The PDK used here is IHP SG13G2 with a modified .lib file: the timing, capacitance and power values were changed, while the .lef, .gds and wire RC files are unchanged. All results below are for the modified .lib, and differ from what the original PDK gives.

<file path="src/rtl/param_updown_counter.sv">
// Parametrised modulo-(MAX_VAL+1) up/down counter with load, clear, one-shot,
// terminal-count pulse and sticky done flag. Optional wrap counter: CNT_WRAP_COUNTER_EN.
`timescale 1ns/1ps
module param_updown_counter #(
    parameter int WIDTH   = 4,
    parameter int MAX_VAL = 15,
    parameter int WRAP_W  = 8
) (
    input  logic             clk,
    input  logic             rst_n,
    input  logic             clr,
    input  logic             load,
    input  logic [WIDTH-1:0] load_val,
    input  logic             en,
    input  logic             up_dn,
    input  logic             one_shot,
    output logic [WIDTH-1:0] cnt_out,
    output logic             tc,
    output logic             done
`ifdef CNT_WRAP_COUNTER_EN
    ,
    output logic [WRAP_W-1:0] wrap_cnt
`endif
);

    localparam longint CAP = (64'sd1 <<< WIDTH) - 64'sd1;

    // Reject parameter sets that cannot be represented.
    if (WIDTH < 1) begin : g_bad_width
        $error("param_updown_counter: WIDTH must be >= 1");
    end
    if (MAX_VAL < 1 || longint'(MAX_VAL) > CAP) begin : g_bad_max
        $error("param_updown_counter: MAX_VAL out of range 1..2^WIDTH-1");
    end
    if (WRAP_W < 1) begin : g_bad_wrap
        $error("param_updown_counter: WRAP_W must be >= 1");
    end

    localparam logic [WIDTH-1:0] MAX_V = WIDTH'(MAX_VAL);

    logic [WIDTH-1:0] cnt_q, cnt_d;
    logic             tc_q, tc_d;
    logic             done_q, done_d;

    logic [WIDTH-1:0] load_sat;
    logic [WIDTH-1:0] term_val;
    logic [WIDTH-1:0] wrap_val;
    logic [WIDTH-1:0] step_val;
    logic             at_term;
    logic             counting;
    logic             wrap_evt;

    // Direction-dependent terminal, wrap target and single step.
    always_comb begin
        load_sat = (load_val > MAX_V) ? MAX_V : load_val;
        term_val = up_dn ? MAX_V : '0;
        wrap_val = up_dn ? '0 : MAX_V;
        step_val = up_dn ? (cnt_q + WIDTH'(1'b1))
                         : (cnt_q - WIDTH'(1'b1));
        at_term  = (cnt_q == term_val);
        counting = en && !done_q;
        wrap_evt = !clr && !load && counting
                && at_term && !one_shot;
    end

    // Next-state for count, pulse and sticky flag; clr > load > count > hold.
    always_comb begin
        cnt_d  = cnt_q;
        tc_d   = 1'b0;
        done_d = done_q;
        if (clr) begin
            cnt_d  = '0;
            done_d = 1'b0;
        end else if (load) begin
            cnt_d  = load_sat;
            done_d = 1'b0;
        end else if (counting) begin
            if (at_term) begin
                tc_d = 1'b1;
                if (one_shot) begin
                    done_d = 1'b1;
                end else begin
                    cnt_d = wrap_val;
                end
            end else begin
                cnt_d = step_val;
            end
        end
    end

    // Counter state registers.
    always_ff @(posedge clk or negedge rst_n) begin
        if (!rst_n) begin
            cnt_q  <= '0;
            tc_q   <= 1'b0;
            done_q <= 1'b0;
        end else begin
            cnt_q  <= cnt_d;
            tc_q   <= tc_d;
            done_q <= done_d;
        end
    end

    assign cnt_out = cnt_q;
    assign tc      = tc_q;
    assign done    = done_q;

`ifdef CNT_WRAP_COUNTER_EN
    logic [WRAP_W-1:0] wrap_q, wrap_d;

    // Saturating count of wrap events; load leaves it untouched.
    always_comb begin
        wrap_d = wrap_q;
        if (clr) begin
            wrap_d = '0;
        end else if (wrap_evt && !(&wrap_q)) begin
            wrap_d = wrap_q + WRAP_W'(1'b1);
        end
    end

    // Wrap counter register.
    always_ff @(posedge clk or negedge rst_n) begin
        if (!rst_n) begin
            wrap_q <= '0;
        end else begin
            wrap_q <= wrap_d;
        end
    end

    assign wrap_cnt = wrap_q;
`else
    logic unused_wrap;
    assign unused_wrap = wrap_evt;
`endif

endmodule
</file>
<file path="config.mk">
export PLATFORM = ihp-sg13g2
export DESIGN_NAME = param_updown_counter
export DESIGN_NICKNAME = d
export VERILOG_FILES = /design/src/rtl/param_updown_counter.sv
export SDC_FILE = /design/constraint.sdc
export NUM_CORES = 1
export LEC_CHECK = 0
export ABC_AREA = 0
export BUFFER_PORTS_ARGS = -buffer_cell sg13g2_buf_4
export CAP_MARGIN = 10
export CELL_PAD_IN_SITES_DETAIL_PLACEMENT = 0
export CELL_PAD_IN_SITES_GLOBAL_PLACEMENT = 1
export CORE_AREA = 18 18 81 84
export DETAILED_ROUTE_END_ITERATION = 10
export DIE_AREA = 0 0 99 102
export HOLD_SLACK_MARGIN = 0.1
export LIB_FILES = /design/modified/sg13g2_stdcell_typ_1p20V_25C.lib
export PLACE_DENSITY_LB_ADDON = 0.1
export SETUP_SLACK_MARGIN = 0.15
export SYNTH_ARGS = -nofsm -noshare
export SYNTH_HDL_FRONTEND = slang
export SYNTH_SLANG_ARGS = --single-unit
</file>
<file path="constraint.sdc">
create_clock -name clk -period 1 [get_ports clk]
set_clock_uncertainty 0.15 [all_clocks]
set_input_delay 0.15 -clock clk [delete_from_list [all_inputs] [get_ports clk]]
set_output_delay 0.15 -clock clk [all_outputs]
set_load 0.02 [all_outputs]
</file>
<file path="ihp-sg13g2_excerpts/config.mk">
# From ihp-sg13g2/config.mk (excerpt)
# The design's config.mk overrides what is set with ?=.
export DONT_USE_CELLS += \
sg13g2_lgcp_1 \
sg13g2_sighold \
sg13g2_slgcp_1 \
sg13g2_dfrbp_2
export IO_PLACER_V ?= Metal2
export IO_PLACER_H ?= Metal3
export CORE_MARGIN ?= 17.5
export PLACE_DENSITY ?= 0.65
export MIN_ROUTING_LAYER    ?= Metal2
export MAX_ROUTING_LAYER    ?= Metal5
</file>
<file path="ihp-sg13g2_excerpts/tech.lef">
# From ihp-sg13g2/lef/sg13g2_tech.lef (excerpt)
LAYER Metal1
  TYPE ROUTING ;
  DIRECTION HORIZONTAL ;
  PITCH 0.42 ;
  WIDTH 0.16 ;
END Metal1
LAYER Metal2
  TYPE ROUTING ;
  DIRECTION VERTICAL ;
  PITCH 0.48 ;
  WIDTH 0.20 ;
END Metal2
LAYER Metal3
  TYPE ROUTING ;
  DIRECTION HORIZONTAL ;
  PITCH 0.42 ;
  WIDTH 0.20 ;
END Metal3
LAYER Metal4
  TYPE ROUTING ;
  DIRECTION VERTICAL ;
  PITCH 0.48 ;
  WIDTH 0.20 ;
END Metal4
LAYER Metal5
  TYPE ROUTING ;
  DIRECTION HORIZONTAL ;
  PITCH 0.42 ;
  WIDTH 0.20 ;
END Metal5
# From ihp-sg13g2/lef/sg13g2_stdcell.lef (excerpt)
SITE CoreSite
  CLASS CORE ;
  SIZE 0.48 BY 3.78 ;
END CoreSite
</file>
<file path="ihp-sg13g2_excerpts/setRC.tcl">
# From ihp-sg13g2/setRC.tcl (excerpt)
# kohm/um and pF/um, for estimates until the routed wires are extracted.
set_layer_rc -layer Metal2 -resistance 2.53519E-03 -capacitance 1.69121E-04
set_layer_rc -layer Metal3 -resistance 1.54329E-03 -capacitance 1.82832E-04
set_layer_rc -layer Metal4 -resistance 6.31424E-04 -capacitance 1.66454E-04
set_layer_rc -layer Metal5 -resistance 6.84051E-04 -capacitance 8.57431E-05
set_wire_rc -signal -resistance 2.07259E-03 -capacitance 1.73072E-04
set_wire_rc -clock -resistance 2.48603E-03 -capacitance 1.44812E-04
</file>
<file path="ihp-sg13g2_excerpts/modified/cells.lib">
/* modified .lib (not the original values) */
/* Excerpt of the modified library that the flow read. Cells: for some kinds of gate, the type with
   the most instances after synthesis (run 1). It also covers part of the worst setup path after
   synthesis (run 1). Some of that path's arcs have their delay table, with only the index points
   near the path's slews and loads. Of an arc's conditions, only those that set its delay on the
   path are kept. Further tables are examples, with their first few index points only. Everything
   else is left out. */
/* /design/modified/sg13g2_stdcell_typ_1p20V_25C.lib (modified) */
library (sg13g2_stdcell_typ_1p20V_25C) {
  delay_model : table_lookup;
  capacitive_load_unit (1,pf);
  leakage_power_unit : "1pW";
  time_unit : "1ns";
  voltage_unit : "1V";
  nom_voltage : 1.2;
  power_lut_template (POWER_7x7ds1) {
    variable_1 : input_transition_time;
    variable_2 : total_output_net_capacitance;
  }
  lu_table_template (TIMING_DELAY_7x7ds1) {
    variable_1 : input_net_transition;
    variable_2 : total_output_net_capacitance;
  }
  power_lut_template (passive_POWER_7x1ds1) {
    variable_1 : input_transition_time;
  }
  cell (sg13g2_a22oi_1) {
    area : 10.8486;
    cell_leakage_power : 91.6509;
    pin (Y) {
      direction : "output";
      function : "!((A1*A2)+(B1*B2))";
      timing () {
        related_pin : "A1";
        timing_sense : negative_unate;
        timing_type : combinational;
        when : "(A2 * B1)";
        cell_fall (TIMING_DELAY_7x7ds1) {
          index_1 ("0.0186, 0.0966");
          index_2 ("0.001, 0.0234, 0.039");
          values ( \
            "0.0471581, 0.14805, 0.216082", \
            "0.0806514, 0.192612, 0.261084" \
          );
        }
      }
    }
    pin (A1) {
      direction : "input";
      capacitance : 0.00260703;
    }
    pin (A2) {
      direction : "input";
      capacitance : 0.00260038;
    }
    pin (B1) {
      direction : "input";
      capacitance : 0.00255181;
    }
    pin (B2) {
      direction : "input";
      capacitance : 0.00253293;
    }
  }
  cell (sg13g2_and4_1) {
    area : 14.5152;
    cell_leakage_power : 86.5881;
    pin (X) {
      direction : "output";
      function : "(A*B*C*D)";
      timing () {
        related_pin : "B";
        timing_sense : positive_unate;
        timing_type : combinational;
        cell_fall (TIMING_DELAY_7x7ds1) {
          index_1 ("0.0186, 0.0966, 0.174");
          index_2 ("0.001, 0.0234");
          values ( \
            "0.0469384, 0.0861587", \
            "0.0724411, 0.112356", \
            "0.0893874, 0.130461" \
          );
        }
      }
    }
    pin (A) {
      direction : "input";
      capacitance : 0.00225128;
    }
    pin (B) {
      direction : "input";
      capacitance : 0.002371;
    }
    pin (C) {
      direction : "input";
      capacitance : 0.00236663;
    }
    pin (D) {
      direction : "input";
      capacitance : 0.00237419;
    }
  }
  cell (sg13g2_and4_2) {
    area : 16.3296;
    pin (X) {
      direction : "output";
      function : "(A*B*C*D)";
      timing () {
        related_pin : "D";
        timing_sense : positive_unate;
        timing_type : combinational;
        cell_rise (TIMING_DELAY_7x7ds1) {
          index_1 ("0.0966, 0.174, 0.3294");
          index_2 ("0.001, 0.0468");
          values ( \
            "0.133688, 0.201228", \
            "0.148452, 0.216536", \
            "0.171926, 0.241754" \
          );
        }
      }
    }
    pin (A) {
      direction : "input";
      capacitance : 0.00225499;
    }
    pin (B) {
      direction : "input";
      capacitance : 0.00236795;
    }
    pin (C) {
      direction : "input";
      capacitance : 0.00236587;
    }
    pin (D) {
      direction : "input";
      capacitance : 0.00237224;
    }
  }
  cell (sg13g2_buf_1) {
    area : 7.2576;
    cell_leakage_power : 63.9839;
    pin (X) {
      direction : "output";
      function : "A";
      timing () {
        related_pin : "A";
        timing_sense : positive_unate;
        timing_type : combinational;
        cell_rise (TIMING_DELAY_7x7ds1) {
          index_1 ("0.0186, 0.0966, 0.174");
          index_2 ("0.001, 0.0234");
          values ( \
            "0.0511919, 0.118774", \
            "0.0854635, 0.153705", \
            "0.106902, 0.175902" \
          );
        }
      }
    }
    pin (A) {
      direction : "input";
      capacitance : 0.00194652;
    }
  }
  cell (sg13g2_dfrbpq_1) {
    area : 48.9888;
    cell_leakage_power : 479.885;
    pin (Q) {
      direction : "output";
      function : "IQ";
      timing () {
        related_pin : "CLK";
        timing_sense : non_unate;
        timing_type : rising_edge;
        cell_rise (TIMING_DELAY_7x7ds1) {
          index_1 ("0.0186, 0.0966");
          index_2 ("0.039, 0.0648");
          values ( \
            "0.267521, 0.340109", \
            "0.306165, 0.378392" \
          );
        }
      }
    }
    pin (CLK) {
      direction : "input";
      capacitance : 0.00246502;
      internal_power () {
        rise_power (passive_POWER_7x1ds1) {
          index_1 ("0.0186, 0.0966");
          values ( \
            "0.0113782, 0.0109803" \
          );
        }
      }
    }
    pin (D) {
      direction : "input";
      capacitance : 0.00126346;
    }
    pin (RESET_B) {
      direction : "input";
      capacitance : 0.00452713;
    }
    ff (IQ,IQN) {
      clear : "RESET_B'";
      clocked_on : "CLK";
      next_state : "D";
    }
  }
  cell (sg13g2_inv_1) {
    area : 5.4432;
    cell_leakage_power : 60.4831;
    pin (Y) {
      direction : "output";
      function : "!(A)";
      timing () {
        related_pin : "A";
        timing_sense : negative_unate;
        timing_type : combinational;
        cell_rise (TIMING_DELAY_7x7ds1) {
          index_1 ("0.0186, 0.0966, 0.174");
          index_2 ("0.001, 0.0234, 0.039");
          values ( \
            "0.0213873, 0.0882928, 0.133262", \
            "0.0414267, 0.132474, 0.179236", \
            "0.0514377, 0.167471, 0.219686" \
          );
        }
      }
    }
    pin (A) {
      direction : "input";
      capacitance : 0.00301082;
    }
  }
  cell (sg13g2_nand3_1) {
    area : 9.072;
    cell_leakage_power : 89.8003;
    pin (Y) {
      direction : "output";
      function : "!(A*B*C)";
      timing () {
        related_pin : "A";
        timing_sense : negative_unate;
        timing_type : combinational;
        cell_rise (TIMING_DELAY_7x7ds1) {
          index_1 ("0.0186, 0.0966, 0.174");
          index_2 ("0.001, 0.0234, 0.039");
          values ( \
            "0.0217758, 0.0759791, 0.112732", \
            "0.0419001, 0.112513, 0.150447", \
            "0.0518861, 0.141545, 0.183851" \
          );
        }
      }
    }
    pin (A) {
      direction : "input";
      capacitance : 0.00204464;
    }
    pin (B) {
      direction : "input";
      capacitance : 0.00213674;
    }
    pin (C) {
      direction : "input";
      capacitance : 0.00211521;
    }
  }
  cell (sg13g2_nor2b_1) {
    area : 9.072;
    cell_leakage_power : 92.4832;
    pin (Y) {
      direction : "output";
      function : "!(A+!B_N)";
      internal_power () {
        related_pin : "B_N";
        rise_power (POWER_7x7ds1) {
          index_1 ("0.0186, 0.0966");
          index_2 ("0.001, 0.0234, 0.039");
          values ( \
            "0.00419121, 0.00435187, 0.0043404", \
            "0.0040955, 0.00430116, 0.00439115" \
          );
        }
      }
    }
    pin (A) {
      direction : "input";
      capacitance : 0.00289425;
    }
    pin (B_N) {
      direction : "input";
      capacitance : 0.00224327;
    }
  }
  cell (sg13g2_nor4_1) {
    area : 10.8864;
    pin (Y) {
      direction : "output";
      function : "!(A+B+C+D)";
      timing () {
        related_pin : "A";
        timing_sense : negative_unate;
        timing_type : combinational;
        cell_rise (TIMING_DELAY_7x7ds1) {
          index_1 ("0.0186, 0.0966");
          index_2 ("0.001, 0.0234");
          values ( \
            "0.0787916, 0.260169", \
            "0.0959895, 0.277898" \
          );
        }
      }
    }
    pin (A) {
      direction : "input";
      capacitance : 0.00295688;
    }
    pin (B) {
      direction : "input";
      capacitance : 0.00297297;
    }
    pin (C) {
      direction : "input";
      capacitance : 0.00294261;
    }
    pin (D) {
      direction : "input";
      capacitance : 0.00280426;
    }
  }
  cell (sg13g2_o21ai_1) {
    area : 9.072;
    cell_leakage_power : 129.173;
    pin (Y) {
      direction : "output";
      function : "!((A1+A2)*B1)";
      timing () {
        related_pin : "A1";
        timing_sense : negative_unate;
        timing_type : combinational;
        cell_rise (TIMING_DELAY_7x7ds1) {
          index_1 ("0.0186, 0.0966");
          index_2 ("0.001, 0.0234, 0.039");
          values ( \
            "0.0621626, 0.207973, 0.307815", \
            "0.0886739, 0.23811, 0.338215" \
          );
        }
      }
      internal_power () {
        related_pin : "B1";
        rise_power (POWER_7x7ds1) {
          index_1 ("0.0186, 0.0966");
          index_2 ("0.001, 0.0234, 0.039");
          values ( \
            "0.00189875, 0.00247455, 0.002466", \
            "0.0017268, 0.00220992, 0.00225361" \
          );
        }
      }
    }
    pin (A1) {
      direction : "input";
      capacitance : 0.00286582;
    }
    pin (A2) {
      direction : "input";
      capacitance : 0.00283951;
    }
    pin (B1) {
      direction : "input";
      capacitance : 0.00272819;
    }
  }
  cell (sg13g2_or2_2) {
    area : 10.8864;
    cell_leakage_power : 176.525;
    pin (X) {
      direction : "output";
      function : "(A+B)";
      timing () {
        related_pin : "A";
        timing_sense : positive_unate;
        timing_type : combinational;
        cell_rise (TIMING_DELAY_7x7ds1) {
          index_1 ("0.0186, 0.0966, 0.174");
          index_2 ("0.001, 0.0468, 0.078");
          values ( \
            "0.0572566, 0.118841, 0.156383", \
            "0.0929849, 0.15523, 0.192758", \
            "0.117392, 0.18148, 0.218946" \
          );
        }
      }
    }
    pin (A) {
      direction : "input";
      capacitance : 0.00243153;
    }
    pin (B) {
      direction : "input";
      capacitance : 0.00226079;
    }
  }
  cell (sg13g2_xnor2_1) {
    area : 14.5152;
    cell_leakage_power : 212.296;
    pin (Y) {
      direction : "output";
      function : "!(A^B)";
      timing () {
        related_pin : "A";
        timing_sense : non_unate;
        timing_type : combinational;
        cell_rise (TIMING_DELAY_7x7ds1) {
          index_1 ("0.0186, 0.0966");
          index_2 ("0.001, 0.0234");
          values ( \
            "0.0456927, 0.156589", \
            "0.0688278, 0.18361" \
          );
        }
      }
    }
    pin (A) {
      direction : "input";
      capacitance : 0.00500339;
    }
    pin (B) {
      direction : "input";
      capacitance : 0.0045286;
    }
  }
}
</file>
(results with the modified .lib)
# The excerpt's cells in the synthesized netlist (run 1)
[synth_cells_by_type] lib_cell="dfrbpq_1" n=6 total_area_um2=293.9
[synth_cells_by_type] lib_cell="nor2b_1" n=6 total_area_um2=54.4
[synth_cells_by_type] lib_cell="nor4_1" n=4 total_area_um2=43.5
[synth_cells_by_type] lib_cell="o21ai_1" n=4 total_area_um2=36.3
[synth_cells_by_type] lib_cell="inv_1" n=4 total_area_um2=21.8
[synth_cells_by_type] lib_cell="nand3_1" n=3 total_area_um2=27.2
[synth_cells_by_type] lib_cell="and4_1" n=2 total_area_um2=29.0
[synth_cells_by_type] lib_cell="xnor2_1" n=2 total_area_um2=29.0
[synth_cells_by_type] lib_cell="or2_2" n=2 total_area_um2=21.8
[synth_cells_by_type] lib_cell="a22oi_1" n=2 total_area_um2=21.7
[synth_cells_by_type] lib_cell="and4_2" n=1 total_area_um2=16.3
[synth_cells_by_type] lib_cell="buf_1" n=1 total_area_um2=7.3
[synth_cells_by_type] lib_cell="types not in the excerpt (11)" n=19 total_area_um2=192.3
[synth_cells_by_type] lib_cell="all cells" n=56 total_area_um2=794.6

# Cell delays on the worst setup path before layout (run 1)
# Ideal clock, no wire load.
[synth_path_start] path_type="register to register" launch_clock_arrival_ns=0.0000
[synth_path_arcs] lib_cell="dfrbpq_1" pins="CLK -> Q" edges="rise -> rise" input_transition_ns=0.0000 fanout=7 output_load_pF=0.0422 arc_delay_ns=0.2673 t_out_ns=0.2673
[synth_path_arcs] lib_cell="and4_2" pins="D -> X" edges="rise -> rise" input_transition_ns=0.1801 fanout=4 output_load_pF=0.0101 arc_delay_ns=0.1629 t_out_ns=0.4302
[synth_path_arcs] lib_cell="a22oi_1" pins="A1 -> Y" edges="rise -> fall" input_transition_ns=0.0394 fanout=6 output_load_pF=0.0145 arc_delay_ns=0.1185 t_out_ns=0.5487
[synth_path_arcs] lib_cell="and4_1" pins="B -> X" edges="fall -> fall" input_transition_ns=0.1235 fanout=1 output_load_pF=0.0030 arc_delay_ns=0.0819 t_out_ns=0.6306
[synth_path_arcs] lib_cell="nor4_1" pins="A -> Y" edges="fall -> rise" input_transition_ns=0.0173 fanout=1 output_load_pF=0.0012 arc_delay_ns=0.0806 t_out_ns=0.7112
[synth_capture] arrival_ns=0.7112 required_time_ns=0.7204 path_slack_ns=0.0093

(results with the modified .lib)
==> run summary, run 1 <==
Hold Crit Class -> input pin to flop
fmax -> 1069 MHz
H-tree depth -> 1
Synth Net Count -> 67
DPL Wire Length -> 1604 um
std cell rows -> 17
Post-Syn Instances -> 56
DR vias -> 519
Tcrit/Tclk final -> 93.58%
Num CTS Buffers -> 3
final wirelength -> 2053 um
max-fanout violation count -> 0
All-Layer GR Usage -> 3.066%
CTS sink count -> 6
Worst Setup End Kind -> flop
post-route cell area -> 1312 um^2
drc violations -> 0
max_cap viols -> 0
Ys Warns -> 1
largest net degree at the start of global routing -> 8
PwrDens -> 551.8 nW/um^2
DIE HEIGHT -> 102 um
VDD IR max -> 5.205 mV
Slew Limit Fails -> 0
WL/cell -> 22.08 um
Iter 0 DRT Violations -> 47
worst-path fanout max -> 6
Worst EP arrival -> 0.82 ns
Leak -> 100.0 nW
vias per cell -> 5.581
internal power -> 0.0005876 W
Final Setup Violations -> 0
drt pass-1 iters -> 2
Worst R2R Path Depth -> 5
WP data required -> 0.89 ns
full die area -> 10100 um^2
Sw Ratio -> 18.81%
top-area cell type share of the netlist area -> 36.99%
Hold Crit Depth -> 2
Psw -> 0.0001362 W
ANT nets after route -> 0
average size of a mapped cell -> 14.19 um^2
core box area -> 4010 um^2
Logic pwr share -> 30.1%
DP Worst Slack -> -0.03133 ns
io pins -> 17
Worst Setup SP -> cnt_out[0]
Horiz. Die Dim -> 99 um
n_diodes -> 0
Initial Util -> 19.82%
initial antenna violation count -> 0
root buf cell -> buf_2
synth top area cells -> dfrbpq_1 37%, nor2b_1 6.8%, nor3_1 5.7%, nor4_1 5.5%, o21ai_1 4.6%
GR Overflow Total -> 0
setup TNS -> 0 ns
post-synthesis register bit count -> 6
clock power share -> 19.0%
Layout area overhead -> 65.07%
hold path start -> clr
insertion delay to the later sink of the worst-skew pair -> 0.15 ns
clock transition time at the flip-flop clock pins of the worst setup and hold paths -> 0.04 ns
Least-Margin Pin Slew -> 0.1545 ns
cell accounting for the most synthesized area -> dfrbpq_1
global-route wire length before repair -> 3304 um
Final Critical Period -> 0.9358 ns
Mapped Area -> 794.7 um^2
clk buf depth -> 2
filler cell count in the final layout -> 282
CTS tree -> built
cts-stage hold buffer count -> 2
Crit Path Class -> flop to flop
vias in the first global route -> 554
Netlist cell types -> 23
worst reg2reg path startpoint -> cnt_out[0]
Fin. Hold Viols -> 0
GPL Wtd Cong -> 0.4694
Seq/Total Area, Yosys -> 36.99%
critical path startpoint category -> flop
Tapcells -> 0
placed cell area -> 1092 um^2
Slew HR -> 93.84%
sequential share of power -> 50.8%
share of cells above drive strength 1 -> 41.94%
worst setup margin -> 0.06422 ns
RSZ-0062 raised after global routing -> yes
status -> complete, no violations
Layout Nets -> 106
port bufs -> 16
## sequential cells by signal (all words and copies together), names as in the netlist
name     cells
tc           1
cnt_out      4
done         1
## power groups by stage
stage | registers, W | logic [W] | clock network [W]
2_1_floorplan | 0.000385 | 0.0000593 | 0
3_3_place_gp | 0.000374 | 0.000164 | 0
3_5_place_dp | 0.000374 | 0.000162 | 0
4_1_cts | 0.000367 | 0.000205 | 0.000141
5_1_grt | 0.000370 | 0.000237 | 0.000151
6_report | 0.000368 | 0.000218 | 0.000138
## routing by layer
layer / part of all wire [%] / GRT usage, % / routed length [um] / vias to the layer above
Metal3: 50 / 5.351 / 1021 / 6
Metal2: 49 / 7.052 / 1003 / 229
Metal4: 1.4 / 0 / 29 / 0
Metal1: - / - / - / 284
Metal5: 0 / 0 / 0 / -
## cells by family (layout without fill, tap and decap cells)
kind of cell | count (synthesis) | in the layout | synth area share (%)
DFF | 6 | 6 | 36.99
xor gates and xnor gates | 2 | 2 | 3.653
AOI/OAI and AO/OA | 10 | 10 | 13.01
and+or+nand+nor | 33 | 33 | 42.70
buffers and inverters | 5 | 42 | 3.653
## worst max-delay path, cell delays in order, from the launching register on
cell and delay, ns:
dfrbpq_2 0.21, and4_2 0.13, a22oi_1 0.06, buf_2 0.12, o21ai_1 0.09, and2_1 0.07
## repair_timing
| action | in CTS | in global routing |
|---|---|---|
| setup buffers | 7 | 1 |
| pin swaps | 11 | 3 |
| setup endpoints to repair | 7 | 10 |
| hold endpoints to repair | 10 | 4 |
| resized for setup | 9 | 6 |
| cloned | 0 | 0 |
## Yosys cell counts
library cell	n
nand2b_1	1
nor2_1	2
dfrbpq_1	6
or2_2	2
nor4_2	1
nor3_1	5
a22oi_1	2
nand2_1	1
a21o_1	1
or3_1	1
buf_1	1
inv_1	4
and4_2	1
nand3_1	3
nor2b_1	6
a221oi_1	1
or2_1	2
o21ai_1	4
xnor2_1	2
and2_1	2
a21oi_1	2
nor4_1	4
and4_1	2
## cells in the final DEF (no fill, tap or decap)
| master | Yosys | routed |
|---|---|---|
| a221oi_1 | 1 | 1 |
| nor4_1 | 4 | 2 |
| or2_2 | 2 | 2 |
| nor2b_2 | 0 | 1 |
| nor2b_1 | 6 | 5 |
| nand3_1 | 3 | 3 |
| nor3_2 | 0 | 1 |
| nand2_1 | 1 | 1 |
| dlygate4sd3_1 | 0 | 2 |
| nor2_1 | 2 | 2 |
| inv_1 | 4 | 4 |
| and4_1 | 2 | 2 |
| a22oi_1 | 2 | 2 |
| nor3_1 | 5 | 4 |
| nand2b_1 | 1 | 1 |
| or2_1 | 2 | 2 |
| dfrbpq_2 | 0 | 4 |
| and2_1 | 2 | 2 |
| or3_1 | 1 | 1 |
| a21o_1 | 1 | 1 |
| xnor2_1 | 2 | 2 |
| a21oi_2 | 0 | 2 |
| buf_4 | 0 | 14 |
| o21ai_1 | 4 | 4 |
| and4_2 | 1 | 1 |
| dfrbpq_1 | 6 | 2 |
| buf_1 | 1 | 11 |
| buf_2 | 0 | 7 |
| nor4_2 | 1 | 3 |
| buf_8 | 0 | 4 |
## final timing paths
check / endpoint / slack [ns]
setup reg to reg: done / 0.06
min in group asynchronous: cnt_out[1] / 0.45
hold / removal: tc / 0.005
max in group asynchronous: cnt_out[3] / 0.23
setup / recovery: done / 0.06
hold reg to reg: cnt_out[2] / 0.26
## through the flow
stage	power, W	hold slack (ns)	util (%)	std cells
finish	0.0007239	0.005270	32.71	93
global placement	0.0005383	0.1658	27.24	80
global route	0.0007574	0.004799	32.71	93
CTS	0.0007135	0.007586	31.58	92
detailed placement	0.0005363	0.1644	27.24	80
floorplan	0.0004443	0.05163	-	56
## final cells by class
class                   count  area [um^2]  share of cell area [%]
multi-input cells          45        515.3                   39.28
repair buffers             35        446.3                   34.02
flip-flops and latches      6        301.2                   22.96
clock buffers               3        27.22                   2.075
inverters                   4        21.77                   1.660
Power figures use the tool's default switching activity.
==> run 2, diff against run 1 <==
Clock period 1 ns to 1.1 ns, I/O delays scaled along.
(results with the modified .lib)
==> run summary, run 2 (synthesis results as in run 1) <==
Worst EP arrival -> 0.83 ns
vias in the first global route -> 539
final wirelength -> 2140 um
root buf cell -> buf_2
Least-Margin Pin Slew -> 0.1826 ns
Final Setup Violations -> 0
Slew HR -> 92.72%
drc violations -> 0
Iter 0 DRT Violations -> 37
most frequent cells in the layout -> 15 x buf_4, 12 x buf_1, 5 x nor2b_1, 5 x dlygate4sd3_1
Horiz. Die Dim -> 99 um
Crit-path slowest cell -> dfrbpq_2
n_diodes -> 0
Initial Util -> 19.82%
cells along the critical path -> and4_2 > a22oi_1 > buf_2 > a21o_1 > nand3_1
Worst Setup End Kind -> flop
largest net degree at the start of global routing -> 8
hold path start -> clr
global-route wire length before repair -> 3398 um
insertion delay to the later sink of the worst-skew pair -> 0.14 ns
critical path startpoint category -> flop
WP data required -> 0.98 ns
fin util -> 33.12%
PwrDens -> 494.4 nW/um^2
Layout Nets -> 107
share of cells above drive strength 1 -> 37.23%
Leak -> 98.32 nW
Num CTS Buffers -> 3
Tapcells -> 0
CP max stage delay -> 0.21 ns
vias per cell -> 5.511
DPL Wire Length -> 1608 um
initial antenna violation count -> 0
setup TNS -> 0 ns
clk buf depth -> 2
GR Overflow Total -> 0
GPL Wtd Cong -> 0.4705
ANT nets after route -> 0
H-tree depth -> 1
port bufs -> 16
worst reg2reg path startpoint -> cnt_out[0]
fmax -> 1053 MHz
clock transition time at the flip-flop clock pins of the worst setup and hold paths -> 0.04 ns
status -> complete, no violations
All-Layer GR Usage -> 3.129%
std cell rows -> 17
max_cap viols -> 0
filler cell count in the final layout -> 286
core box area -> 4010 um^2
commonest non-fill, non-tap cell in the layout -> buf_4
CTS tree -> built
Hold Crit Class -> input pin to flop
WL/cell -> 22.77 um
DIE HEIGHT -> 102 um
number of flip-flops under the largest register name -> 4
drt pass-1 iters -> 3
Final Critical Period -> 0.9501 ns
DR vias -> 518
Layout area overhead -> 67.12%
io pins -> 17
Fin. Hold Viols -> 0
Crit Path Class -> flop to flop
Tcrit/Tclk final -> 86.37%
worst-path fanout max -> 6
max-fanout violation count -> 0
full die area -> 10100 um^2
CTS sink count -> 6
Slew Limit Fails -> 0
Worst Setup SP -> cnt_out[0]
RSZ-0062 raised after global routing -> yes
VDD IR max -> 1.505 mV
## run 2: cell count changes in the layout (fill, tap and decap cells not counted), sizes merged
cell	delta
dlygate4sd2	+1
dlygate4sd3	+3
buf	-3
## run 2: final timing paths
check                              to  slack (ns)  cells past startpoint
max                        cnt_out[1]        0.15                      5
min                        cnt_out[2]        0.09                      3
max reg2reg                cnt_out[1]        0.15                      5
min reg2reg                      done        0.21                      3
max in group asynchronous  cnt_out[3]        0.32                      2
min in group asynchronous  cnt_out[1]        0.46                      2
## run 2: critical path, delay by kind of cell, from the launching register on
family          cells  cell delay [ns]
compound gates      2             0.19
buf+inv             1             0.12
flops               1             0.21
simple gates        2             0.17
## run 2: per-stage QoR
step / std cells / hold slack (ns) / power (W) / area, um^2 / setup slack [ns]
after floorplan: 56 / 0.06663 / 0.0004036 / 802.0 / 0.1662
after detailed placement: 75 / 0.1811 / 0.0004827 / 1056 / 0.04522
after global routing: 94 / 0.09068 / 0.0006880 / 1328 / 0.09698
final: 94 / 0.08646 / 0.0006566 / 1328 / 0.1499
after CTS: 92 / 0.02941 / 0.0006385 / 1245 / 0.1475
after global placement: 75 / 0.1837 / 0.0004842 / 1056 / 0.05564
## run 2: timing repair
action | 4_1_cts | 5_1_grt
pin swaps | 7 | 11
endpoints found under the hold margin | 10 | 1
setup buffers | 9 | 1
endpoints found under the setup margin | 4 | 6
hold buffers | 5 | 1
resized for setup | 1 | 8
## run 2: where the power goes
part	switching (W)	internal (W)
Combinational	0.0000698	0.000127
Clock	0.0000448	0.0000790
Sequential	0.00000951	0.000326
Total	0.000124	0.000532
## run 2: final cells by class
cell class / count / area (um^2) / share of cell area, %
flip-flops and latches: 6 / 301.2 / 22.68
inverters: 4 / 21.77 / 1.639
repair buffers: 36 / 457.2 / 34.43
clock buffers: 3 / 27.22 / 2.049
multi-input cells: 45 / 520.7 / 39.21
## run 2: metal layers
| layer | track usage (%) | wire (um) | vias to the layer above | share of wire, % |
|---|---|---|---|---|
| Metal1 | - | - | 287 | - |
| Metal2 | 7.428 | 1118 | 229 | 52 |
| Metal3 | 5.277 | 1020 | 2 | 48 |
| Metal4 | 0 | 1 | 0 | 0.047 |
| Metal5 | 0 | 0 | - | 0 |
==> run 3, diff against run 2 <==
Settings changed: ABC_AREA 0 to 1, RECOVER_POWER set to 50, REMOVE_ABC_BUFFERS set to 1.
(results with the modified .lib)
==> run summary, run 3 <==
port bufs -> 16
Slew HR -> 93.01%
std cell rows -> 17
full die area -> 10100 um^2
post-route cell area -> 1190 um^2
Hold WS -> 0.03757 ns
Layout area overhead -> 46.76%
top-area cell type share of the netlist area -> 36.24%
initial antenna violation count -> 0
insertion delay to the later sink of the worst-skew pair -> 0.14 ns
drt pass-1 iters -> 4
DIE HEIGHT -> 102 um
Final Non-Filler Cells -> 98
DPL Wire Length -> 1554 um
WP data required -> 0.96 ns
average size of a mapped cell -> 12.48 um^2
largest net degree at the start of global routing -> 8
n_diodes -> 0
Tcrit/Tclk final -> 84.75%
Hold Crit Depth -> 3
Hold Crit Class -> input pin to flop
max-fanout violation count -> 0
hold path start -> en
Fin. Hold Viols -> 0
RSZ-0062 raised after global routing -> yes
Final Setup Violations -> 0
Least-Margin Pin Slew -> 0.1754 ns
clk buf depth -> 2
max_cap viols -> 0
number of flip-flops under the largest register name -> 4
Final Critical Period -> 0.9322 ns
core box area -> 4010 um^2
Post-synth top cells -> 9 x nand2_1, 8 x inv_1, 6 x dfrbpq_1, 6 x nor2_1, 6 x o21ai_1
Worst Setup SP -> cnt_out[1]
Tapcells -> 0
vias in the first global route -> 501
Ys Warns -> 1
placed cell area -> 1072 um^2
Iter 0 DRT Violations -> 28
cts-stage hold buffer count -> 3
Initial Util -> 20.23%
vias per cell -> 5.082
Tot Pwr -> 0.0006579 W
CTS tree -> built
Leak -> 102.4 nW
All-Layer GR Usage -> 2.701%
GR Overflow Total -> 0
critical path startpoint category -> flop
Post-Syn Instances -> 65
share of cells above drive strength 1 -> 30.61%
ANT nets after route -> 0
worst reg2reg path startpoint -> cnt_out[1]
clock transition time at the flip-flop clock pins of the worst setup and hold paths -> 0.04 ns
Worst R2R Path Depth -> 8
post-synthesis register bit count -> 6
Horiz. Die Dim -> 99 um
drc violations -> 0
root buf cell -> buf_2
Top FF cell, synth -> dfrbpq_1
WL/cell -> 18.63 um
PwrDens -> 552.7 nW/um^2
Worst EP arrival -> 0.80 ns
CTS sink count -> 6
GPL Wtd Cong -> 0.4937
worst-path fanout max -> 7
io pins -> 17
synth top area cells -> dfrbpq_1 36%, nand2_1 8.1%, o21ai_1 6.7%, nor2b_1 5.6%, inv_1 5.4%
Crit Path Class -> flop to flop
fmax -> 1073 MHz
setup slack, reg-to-reg -> 0.17 ns
Worst Setup End Kind -> flop
most common cell in the netlist -> nand2_1
dpl cells -> 85
most frequent cells in the layout -> 13 x buf_4, 13 x buf_1, 9 x nand2_1
setup TNS -> 0 ns
final wirelength -> 1826 um
cell accounting for the most synthesized area -> dfrbpq_1
status -> complete, no violations
Slew Limit Fails -> 0
global-route wire length before repair -> 2995 um
VDD IR max -> 2.488 mV
DR vias -> 498
Num CTS Buffers -> 3
Layout Nets -> 111
Mapped Area -> 811.0 um^2
Netlist cell types -> 18
Seq/Total Area, Yosys -> 36.24%
H-tree depth -> 1
[run 3: cell types whose count changed after synthesis, moves of 3 or more]
| cell | previous run | this run |
|---|---|---|
| nand2_1 | 1 | 9 |
| inv_1 | 4 | 8 |
| nor2_1 | 2 | 6 |
| nand2_2 | 0 | 3 |
| nand2b_1 | 1 | 4 |
| nor2_2 | 0 | 3 |
| nor4_1 | 4 | 1 |
[run 3: path summary, 6_finish.rpt]
kind	endpoint
max	cnt_out[1]
min	tc
max reg2reg	cnt_out[1]
min reg2reg	done
max in group asynchronous	cnt_out[2]
min in group asynchronous	cnt_out[0]
[run 3: power breakdown]
part           switching (W)  total, W  internal [W]
sequential        0.00000902  0.000335      0.000326
combinational      0.0000760  0.000199      0.000122
clock              0.0000451  0.000124     0.0000791
total               0.000130  0.000658      0.000528
[run 3: logic make-up after synthesis]
family	count (synthesis)	synth area share, %
AO/OA/AOI/OAI	8	9.168
flip-flops	6	36.24
AND/OR/NAND/NOR	40	44.74
XOR/XNOR	2	3.580
buffers and inverters	9	6.264
[run 3: through the flow]
step                      worst slack [ns]  util [%]
final                               0.1678     29.68
after global routing               0.09676     29.68
after global placement             0.08812     26.74
after detailed placement            0.1218     26.74
after CTS                           0.1505     28.64
after floorplan                     0.1838         -
[run 3: routing by layer]
| metal | vias to the layer above | wire length [um] | GRT usage (%) |
|---|---|---|---|
| Metal3 | 4 | 838 | 4.422 |
| Metal1 | 278 | - | - |
| Metal5 | - | 0 | 0 |
| Metal4 | 0 | 8 | 0 |
| Metal2 | 216 | 979 | 6.582 |
[run 3: area by class of cell]
cell class	count	area (um^2)
clock buffers	3	27.22
multi-input cells	50	473.6
flip-flops and latches	6	297.6
fillers	294	2820
inverters	9	50.80
repair buffers	30	341.1
[run 3: critical path, stage by stage (launching register included)]
cell and delay (ns):
dfrbpq_2 0.20, nor2b_2 0.06, nor2_2 0.05, nand2_2 0.05, nor3_2 0.07, nor2_2 0.03, nor2_2 0.09, nand2_1 0.06
o21ai_1 0.03
[run 3: repair_timing]
action                                 CTS  global route
endpoints found under the hold margin   10             2
setup buffers                            0             7
gates resized for setup                  0             6
setup endpoints to repair                0             5
